[src/rtl/control_seq_pkg.sv]
// control_seq_pkg
// Shared definitions for the microcoded control sequencer:
//   - sequencing encodings carried in each micro-word's seq field
//   - FSM state constants
//   - field-offset helpers for the micro-word layout
//     {ctrl[CTRL_W], wait[1], seq[2], next[UPC_W]} (MSB to LSB)
package control_seq_pkg;

   localparam logic [1:0] SEQ_NEXT     = 2'b00;  // upc <- upc + 1
   localparam logic [1:0] SEQ_JUMP     = 2'b01;  // upc <- next
   localparam logic [1:0] SEQ_DISPATCH = 2'b10;  // upc <- dispatch[opcode_q]
   localparam logic [1:0] SEQ_END      = 2'b11;  // instruction complete

   localparam logic [0:0] ST_IDLE = 1'b0;
   localparam logic [0:0] ST_RUN  = 1'b1;

   // Total micro-word width.
   function automatic int uword_w(input int ctrl_w, input int upc_w);
      return ctrl_w + 3 + upc_w;
   endfunction

   // LSB position of the seq field.
   function automatic int seq_lsb(input int upc_w);
      return upc_w;
   endfunction

   // Bit position of the wait flag.
   function automatic int wait_bit(input int upc_w);
      return upc_w + 2;
   endfunction

   // LSB position of the control-word field.
   function automatic int ctrl_lsb(input int upc_w);
      return upc_w + 3;
   endfunction

endpackage

[src/rtl/control_seq_store.sv]
// control_seq_store
// Storage for the control sequencer: micro-ROM, dispatch table and the
// dispatch valid bits, with their write ports and combinational reads.
// Ports:
//   clk, rst_n              clock, async active-low reset (clears valid bits only)
//   urom_we/addr/data       micro-ROM write port (already gated by the caller)
//   disp_we/addr/data       dispatch write port; a write also sets the valid bit
//   rd_upc -> rd_word       micro-ROM read
//   rd_opcode -> rd_disp_upc, rd_disp_valid   dispatch read
module control_seq_store
   import control_seq_pkg::*;
#(
   parameter int OPCODE_W = 6,
   parameter int CTRL_W   = 7,
   parameter int UPC_W    = 5
) (
   input  logic                        clk,
   input  logic                        rst_n,
   input  logic                        urom_we,
   input  logic [UPC_W-1:0]            urom_addr,
   input  logic [CTRL_W+UPC_W+2:0]     urom_data,
   input  logic                        disp_we,
   input  logic [OPCODE_W-1:0]         disp_addr,
   input  logic [UPC_W-1:0]            disp_data,
   input  logic [UPC_W-1:0]            rd_upc,
   output logic [CTRL_W+UPC_W+2:0]     rd_word,
   input  logic [OPCODE_W-1:0]         rd_opcode,
   output logic [UPC_W-1:0]            rd_disp_upc,
   output logic                        rd_disp_valid
);

   localparam int UW    = uword_w(CTRL_W, UPC_W);
   localparam int DEPTH = 2 ** OPCODE_W;
   localparam int WORDS = 2 ** UPC_W;

   logic [UW-1:0]    urom_mem_r  [WORDS];
   logic [UPC_W-1:0] disp_mem_r  [DEPTH];
   logic [DEPTH-1:0] disp_valid_r;

   // Micro-ROM and dispatch targets: plain storage, intentionally not reset
   // so that microcode survives a reset.
   always_ff @(posedge clk) begin
      if (urom_we) begin
         urom_mem_r[urom_addr] <= urom_data;
      end
      if (disp_we) begin
         disp_mem_r[disp_addr] <= disp_data;
      end
   end

   // Dispatch valid bits: cleared by reset, set by any dispatch write.
   always_ff @(posedge clk or negedge rst_n) begin
      if (!rst_n) begin
         disp_valid_r <= {DEPTH{1'b0}};
      end else if (disp_we) begin
         disp_valid_r[disp_addr] <= 1'b1;
      end
   end

   assign rd_word       = urom_mem_r[rd_upc];
   assign rd_disp_upc   = disp_mem_r[rd_opcode];
   assign rd_disp_valid = disp_valid_r[rd_opcode];

endmodule

[src/rtl/control_sequencer.sv]
// control_sequencer
// Microcoded multi-cycle control unit. Accepts one opcode at a time, walks
// the loadable micro-ROM from upc 0 and drives one control word per cycle.
// Ports:
//   clk, rst_n                      clock, async active-low reset
//   instr_valid/instr_ready/opcode  opcode handshake (sampled on accept)
//   mem_busy                        stalls micro-ops that carry the wait flag
//   ctrl, ctrl_valid                current control word and its qualifier
//   done, illegal                   one-cycle completion / trap pulses
//   urom_*, disp_*                  table write ports, honoured only in IDLE
module control_sequencer
   import control_seq_pkg::*;
#(
   parameter int OPCODE_W = 6,
   parameter int CTRL_W   = 7,
   parameter int UPC_W    = 5
) (
   input  logic                        clk,
   input  logic                        rst_n,
   input  logic                        instr_valid,
   output logic                        instr_ready,
   input  logic [OPCODE_W-1:0]         opcode,
   input  logic                        mem_busy,
   output logic [CTRL_W-1:0]           ctrl,
   output logic                        ctrl_valid,
   output logic                        done,
   output logic                        illegal,
   input  logic                        urom_we,
   input  logic [UPC_W-1:0]            urom_addr,
   input  logic [CTRL_W+UPC_W+2:0]     urom_data,
   input  logic                        disp_we,
   input  logic [OPCODE_W-1:0]         disp_addr,
   input  logic [UPC_W-1:0]            disp_data
);

   localparam int UW   = uword_w(CTRL_W, UPC_W);
   localparam int C_LO = ctrl_lsb(UPC_W);
   localparam int W_B  = wait_bit(UPC_W);
   localparam int S_LO = seq_lsb(UPC_W);

   logic [0:0]          state_r, state_nxt_s;
   logic [UPC_W-1:0]    upc_r, upc_nxt_s;
   logic [OPCODE_W-1:0] opcode_r;
   logic [UW-1:0]       word_s;
   logic [UPC_W-1:0]    disp_upc_s;
   logic                disp_valid_s;
   logic                idle_s, run_s, accept_s, stall_s;
   logic                done_s, illegal_s;
   logic [1:0]          seq_s;

   assign idle_s   = (state_r == ST_IDLE);
   assign run_s    = (state_r == ST_RUN);
   // A table load in IDLE takes priority over accepting an opcode.
   assign instr_ready = idle_s && !urom_we && !disp_we;
   assign accept_s    = instr_valid && instr_ready;
   assign seq_s       = word_s[S_LO +: 2];
   assign stall_s     = run_s && word_s[W_B] && mem_busy;

   control_seq_store #(
      .OPCODE_W (OPCODE_W),
      .CTRL_W   (CTRL_W),
      .UPC_W    (UPC_W)
   ) u_store (
      .clk           (clk),
      .rst_n         (rst_n),
      .urom_we       (urom_we && idle_s),
      .urom_addr     (urom_addr),
      .urom_data     (urom_data),
      .disp_we       (disp_we && idle_s),
      .disp_addr     (disp_addr),
      .disp_data     (disp_data),
      .rd_upc        (upc_r),
      .rd_word       (word_s),
      .rd_opcode     (opcode_r),
      .rd_disp_upc   (disp_upc_s),
      .rd_disp_valid (disp_valid_s)
   );

   // Next-state / next-upc and the completion and trap pulses.
   always_comb begin
      state_nxt_s = state_r;
      upc_nxt_s   = upc_r;
      done_s      = 1'b0;
      illegal_s   = 1'b0;
      case (state_r)
         ST_IDLE: begin
            if (accept_s) begin
               state_nxt_s = ST_RUN;
               upc_nxt_s   = {UPC_W{1'b0}};
            end else begin
               state_nxt_s = ST_IDLE;
            end
         end
         ST_RUN: begin
            if (stall_s) begin
               state_nxt_s = ST_RUN;
            end else begin
               case (seq_s)
                  SEQ_NEXT: begin
                     // No wrap past the last micro-ROM word: trap instead.
                     if (upc_r == {UPC_W{1'b1}}) begin
                        illegal_s   = 1'b1;
                        state_nxt_s = ST_IDLE;
                        upc_nxt_s   = {UPC_W{1'b0}};
                     end else begin
                        upc_nxt_s = upc_r + {{(UPC_W-1){1'b0}}, 1'b1};
                     end
                  end
                  SEQ_JUMP: begin
                     upc_nxt_s = word_s[UPC_W-1:0];
                  end
                  SEQ_DISPATCH: begin
                     if (disp_valid_s) begin
                        upc_nxt_s = disp_upc_s;
                     end else begin
                        illegal_s   = 1'b1;
                        state_nxt_s = ST_IDLE;
                        upc_nxt_s   = {UPC_W{1'b0}};
                     end
                  end
                  SEQ_END: begin
                     done_s      = 1'b1;
                     state_nxt_s = ST_IDLE;
                     upc_nxt_s   = {UPC_W{1'b0}};
                  end
                  default: begin
                     state_nxt_s = ST_IDLE;
                     upc_nxt_s   = {UPC_W{1'b0}};
                  end
               endcase
            end
         end
         default: begin
            state_nxt_s = ST_IDLE;
            upc_nxt_s   = {UPC_W{1'b0}};
         end
      endcase
   end

   // Sequencer state, micro-PC and the latched opcode.
   always_ff @(posedge clk or negedge rst_n) begin
      if (!rst_n) begin
         state_r  <= ST_IDLE;
         upc_r    <= {UPC_W{1'b0}};
         opcode_r <= {OPCODE_W{1'b0}};
      end else begin
         state_r <= state_nxt_s;
         upc_r   <= upc_nxt_s;
         if (accept_s) begin
            opcode_r <= opcode;
         end
      end
   end

   assign ctrl       = run_s ? word_s[C_LO +: CTRL_W] : {CTRL_W{1'b0}};
   assign ctrl_valid = run_s;
   assign done       = done_s;
   assign illegal    = illegal_s;

endmodule
[config.mk]
export PLATFORM = ihp-sg13g2
export DESIGN_NAME = control_sequencer
export DESIGN_NICKNAME = d
export VERILOG_FILES = /design/src/rtl/control_seq_pkg.sv /design/src/rtl/control_seq_store.sv /design/src/rtl/control_sequencer.sv
export SDC_FILE = /design/constraint.sdc
export NUM_CORES = 1
export LEC_CHECK = 0
export BUFFER_PORTS_ARGS = -buffer_cell sg13g2_buf_2
export CORE_ASPECT_RATIO = 0.5
export CORE_MARGIN = 20
export CORE_UTILIZATION = 30
export DETAILED_ROUTE_END_ITERATION = 8
export SLEW_MARGIN = 20
export SYNTH_ARGS = -nofsm -noshare
export SYNTH_HDL_FRONTEND = slang
export SYNTH_HIERARCHICAL = 1
export SYNTH_SLANG_ARGS = --single-unit
export TNS_END_PERCENT = 1
[constraint.sdc]
create_clock -name clk -period 4.28 [get_ports clk]
set_input_delay 0.428 -clock clk [delete_from_list [all_inputs] [get_ports clk]]
set_output_delay 0.428 -clock clk [all_outputs]
set_load 0.1 [all_outputs]
==> impl_metrics.ini, run 1 <==
[layout]
n_antenna_cell = 0
drive_gt1_frac = 0.0668
nNetsFinal = 3666
syn_to_final_growth_pct = 13.7

[placed_design]
port_buffers = 53
gp_congestion = 0.458
hpwl_mm = 104

[global_routing]
grt_max_degree = 17
grt.overflow.total = 0
antenna_found_initial = 4
grt_pass1_vias = 25500
grt_usage = 0.0612
grt_pass1_wl_mm = 208

[clocking]
cts_root_buf = buf_16
path_clk_slew_ps = 30
numCtsBuffers = 127
htreeDepth = 4
cts_tree = built
cts-hold-fix-buffers = 0
clock-sinks = 876
cts_resized = 0
cts_max_path_buffers = 3
postCtsSetupBuffers = 0
worstSkewPairLatency_ps = 370

[detailed_routing]
detail_route.vias_per_cell = 6.34
drc_errors = 0
drt_first_pass_iters = 5
antenna_left = 0
dr_total_vias = 23000
finalWirelength_mm = 141
drt_iter0_markers = 976
avgRoutedWirePerCell_um = 38.9

[timing]
fin_crit_sh = 0.767
slew_headroom = 0.648
fmax_ghz = 0.305
setup_tns_ps = 0
drv_fanout = 1
whs_ps = 277
setup_violations = 0
final.min_clock_period_ps = 3280
hold_viol = 0
worstMarginPinSlew_ps = 883
rsz0062_at_grt = false
final.setup_skew_ps = 19.1
drv_slew = 0

[worst_setup_path]
path_cells = buf_1 > buf_1 > mux4_1 > mux2_1 > nor2_1 > nor4_2 > mux2_1 > inv_1 > a21oi_1 > nor3_1 > buf_2
crit_end = illegal
cp_slowest_stage_delay_ps = 360
ff2ff_path_depth = 11
worst-r2r-setup-slack_ps = 1570
worst_setup_path_end_kind = output port
worstReg2RegStart = upc_r[0]
path_class = register to output port
cp_top_family = buffers and inverters
critical_path.startpoint = opcode_r[1]
start_kind = register
cp_slowest_cell = buf_1
crit_required_ps = 3850
critPathArrivalTime_ps = 2850
crit_fanout = 8
cp_num_cells = 11
r2r-end = upc_r[2]
cp_num_buf_inv = 4

[yosys]
syn_area_per_cell_um2 = 28.0
synth_cells = 2689
synth_area_um2 = 75200
ys_seq_elements = 876
netlist.area_leader.share = 0.571
yosys_warnings = 4
yosys-top-cells-area = dfrbpq_1 57%, mux2_1 20%, mux4_1 13%
synth_cell_type_count = 38
synth-seq-area-share = 0.571
synth_top_area_cell = dfrbpq_1

[hold_path]
hold_path.class = input pin to register

[power_and_ir_drop]
power_density_nw_per_um2 = 317
p_leak_nw = 10600
irDropWorstVdd_mv = 2.92

[run_status]
violations = fanout limit
status = finished with violations

[floorplan]
row_count = 92
initial_core_util = 0.306
placeableCoreArea_um2 = 246000
dieWidth_um = 748
die-height_um = 394
io_pins = 54
taps = 0
die_area_um2 = 295000

[run]
drv_cap = 0
-- registers in the layout, indices dropped and copies added, names as in the netlist --
signal	flops
opcode_r	6
u_store/disp_valid_r	64
ctrl_valid	1
u_store/urom_mem_r	480
u_store/disp_mem_r	320
upc_r	5
-- cells in the mapped netlist --
library cell	n
buf_16	5
nor3_2	5
nand4_1	7
inv_2	3
nor3_1	31
nor4_1	7
nor2_1	92
a221oi_1	5
nand3_1	14
nand2b_1	32
dfrbpq_1	876
a21o_1	5
or2_1	67
inv_1	9
nor4_2	3
mux2_1	844
and3_1	1
buf_2	123
buf_4	42
or3_1	2
mux4_1	247
nand2_1	23
inv_4	1
nor2b_1	8
a22oi_1	8
or4_1	4
buf_8	52
nand2_2	5
nor2b_2	5
nand3b_1	4
nor2_2	2
tiehi	1
o21ai_1	22
a21oi_1	5
buf_1	110
and2_1	13
nand2b_2	5
and4_1	1
-- power breakdown --
part           switching, mW  internal [mW]  total (mW)
Combinational           2.42           3.59        6.01
Clock                   2.39           4.37        6.78
Sequential             0.682           13.6        14.3
-- cell usage in the layout, fill, tap and decap left out, types with 9 or more instances in the layout --
cell type,Yosys,layout
and2_1,13,13
buf_1,110,255
nor2_1,92,92
nand2b_1,32,32
buf_16,5,129
tiehi,1,800
o21ai_1,22,22
inv_1,9,9
nand2_1,23,23
dfrbpq_1,876,876
mux4_1,247,247
mux2_1,844,844
nor3_1,31,31
or2_1,67,67
buf_2,123,83
nand3_1,14,14
-- cell families (layout without fill, tap and decap cells) --
family,count (synthesis),count (layout),share of synthesized area
compound gates,45,45,0.00622
buf+inv,345,481,0.0540
flops,876,876,0.571
mux,1091,1091,0.329
other cells,1,800,0.0000965
simple gates,331,331,0.0400
-- worst min path at each step --
stage                             startpoint                        end  slack [ps]  depth (start not counted)
finish                             opcode[3]                opcode_r[3]         280                          2
global route                       opcode[3]                opcode_r[3]         160                          2
CTS                             urom_data[3]  u_store/urom_mem_r[17][3]         160                          2
detailed placement  u_store/disp_valid_r[10]   u_store/disp_valid_r[10]         280                          1
global placement     u_store/disp_valid_r[0]    u_store/disp_valid_r[0]         270                          1
floorplan           u_store/disp_valid_r[11]   u_store/disp_valid_r[11]         260                          1
-- layout make-up --
class                      count  area, um2
fill                       14800     161000
multi-input combinational   1467      28200
inverter                      13       81.6
sequential                   876      42900
clock buffer                 129       5850
clock inverter                 1       10.9
timing repair buffer         338       2600
tie                          800       5810
-- metal layers --
metal | up-vias | GRT usage | wire, um
Metal1 | 11800 | - | -
Metal2 | 11000 | 0.147 | 75200
Metal3 | 249 | 0.101 | 63700
Metal4 | 0 | 0.000710 | 2020
Metal5 | - | 0 | 0
-- through the flow --
stage          worst slack [ps]   util  total power, mW  instance area [um2]  instances
2_1_floorplan              1420      -             19.2                81000       3488
3_3_place_gp               1360  0.324             20.3                79600       3494
3_5_place_dp               1310  0.324             20.4                79600       3494
4_1_cts                     865  0.347             27.2                85500       3624
5_1_grt                     728  0.347             27.9                85500       3624
6_report                    998  0.347             27.1                85500       3624
Note: power is estimated with default switching activity, not from simulation.
==> run 2, diff against run 1 <==
==> constraint.sdc (replaced) <==
create_clock -name clk -period 3.05 [get_ports clk]
set_input_delay 0.305 -clock clk [delete_from_list [all_inputs] [get_ports clk]]
set_output_delay 0.305 -clock clk [all_outputs]
set_load 0.1 [all_outputs]
==> impl_metrics.ini, run 2 (synthesized netlist as in run 1, its figures left out) <==
[hold_path]
hold_path.class = input pin to register

[worst_setup_path]
critPathArrivalTime_ps = 2490
worst-r2r-setup-slack_ps = 670
crit_required_ps = 2740
start_kind = register
path_class = register to output port
worst_setup_path_end_kind = output port
crit_fanout = 8

[global_routing]
grt_usage = 0.0614
grt.overflow.total = 0
grt_pass1_vias = 25600
antenna_found_initial = 1
grt_max_degree = 17
grt_pass1_wl_mm = 208

[clocking]
clock-sinks = 876
cts_max_path_buffers = 3
cts_tree = built
path_clk_slew_ps = 20
cts_root_buf = buf_16
numCtsBuffers = 127
worstSkewPairLatency_ps = 370
htreeDepth = 4

[detailed_routing]
antenna_left = 0
dr_total_vias = 23200
detail_route.vias_per_cell = 6.34
wl_metal2_mm = 76.2
finalWirelength_mm = 142
drc_errors = 0
top_layer = Metal5
wl_metal3_mm = 63.5
routed-wl-metal4_mm = 2.55
drt_iter0_markers = 984
drt_first_pass_iters = 5
avgRoutedWirePerCell_um = 38.8

[layout]
final_area_um2 = 85900
nFillCells = 14700
largest-register = u_store/urom_mem_r
largest_reg_flops = 480
drive_gt1_frac = 0.0704
nNetsFinal = 3706
top_regs = u_store/urom_mem_r: 480 flops, u_store/disp_mem_r: 320 flops, u_store/disp_valid_r: 64 flops
final_cell_mix = 876 x dfrbpq_1, 844 x mux2_1, 800 x tiehi
mostFrequentLayoutCell = dfrbpq_1
syn_to_final_growth_pct = 14.3

[placed_design]
dpl_cell_area_um2 = 80000
gp_congestion = 0.452
port_buffers = 53
hpwl_mm = 106

[timing]
fmax_ghz = 0.358
final.setup_skew_ps = 17.6
whs_ps = 152
drv_fanout = 1
setup_tns_ps = 0
worstMarginPinSlew_ps = 761
drv_slew = 0
fin_crit_sh = 0.917
final.min_clock_period_ps = 2800
slew_headroom = 0.697
hold_viol = 0
rsz0062_at_grt = false
setup_violations = 0

[floorplan]
initial_core_util = 0.306
dieWidth_um = 748
row_count = 92
die_area_um2 = 295000
taps = 0
die-height_um = 394
placeableCoreArea_um2 = 246000
io_pins = 54

[power_and_ir_drop]
finalPower_mw = 38.1
irDropWorstVdd_mv = 4.04
p_leak_nw = 10600
power_density_nw_per_um2 = 443

[run_status]
status = finished with violations
violations = fanout limit

[run]
drv_cap = 0
## run 2: layout make-up
class / instances / area, um2 / area share
Tie cell: 800 / 5810 / 0.0676
Multi-Input combinational cell: 1467 / 28200 / 0.328
Timing Repair Buffer: 378 / 3040 / 0.0354
Antenna cell: 1 / 5.44 / 0.0000634
Inverter: 13 / 81.6 / 0.000950
Sequential cell: 876 / 42900 / 0.499
Clock inverter: 1 / 10.9 / 0.000127
Clock buffer: 129 / 5850 / 0.0681
## run 2: worst paths after layout
kind | from | endpoint | cells past startpoint
worst max-delay path | upc_r[2] | ctrl[0] | 8
worst min-delay path | disp_data[1] | u_store/disp_mem_r[0][1] | 2
worst max register to register | opcode_r[2] | upc_r[2] | 11
worst min register to register | u_store/disp_valid_r[1] | u_store/disp_valid_r[1] | 1
max in group asynchronous | rst_n | u_store/disp_valid_r[60] | 4
min in group asynchronous | rst_n | u_store/disp_valid_r[2] | 1
## run 2: critical path, cell delays in order, from the launching register on
cell and delay [ps]:
dfrbpq_1 260, buf_4 180, buf_1 320, buf_1 310
mux4_1 320, mux4_1 310, mux2_1 150, and2_1 80
buf_2 200
## run 2: stage by stage
| stage | utilization | std cells | setup slack [ps] |
|---|---|---|---|
| floorplan | - | 3488 | 315 |
| global placement | 0.325 | 3534 | 500 |
| detailed placement | 0.325 | 3534 | 482 |
| CTS | 0.349 | 3664 | 17.4 |
| global route | 0.349 | 3665 | 51.3 |
| finish | 0.349 | 3665 | 254 |
## run 2: report_power, final
group / switching, mW / internal (mW)
clock: 3.38 / 6.14
sequential: 0.956 / 19.1
combinational: 3.42 / 5.10
total: 7.75 / 30.3
## run 2: what timing repair did
item,CTS,global route
endpoints found under the setup margin,0,1
hold buffers,0,0
resized for setup,0,1
setup buffers,0,0
## run 2: metal layers
layer	track usage	vias to the layer above
Metal5	0	-
Metal4	0.00124	2
Metal3	0.100	316
Metal2	0.149	11000
Metal1	-	11900
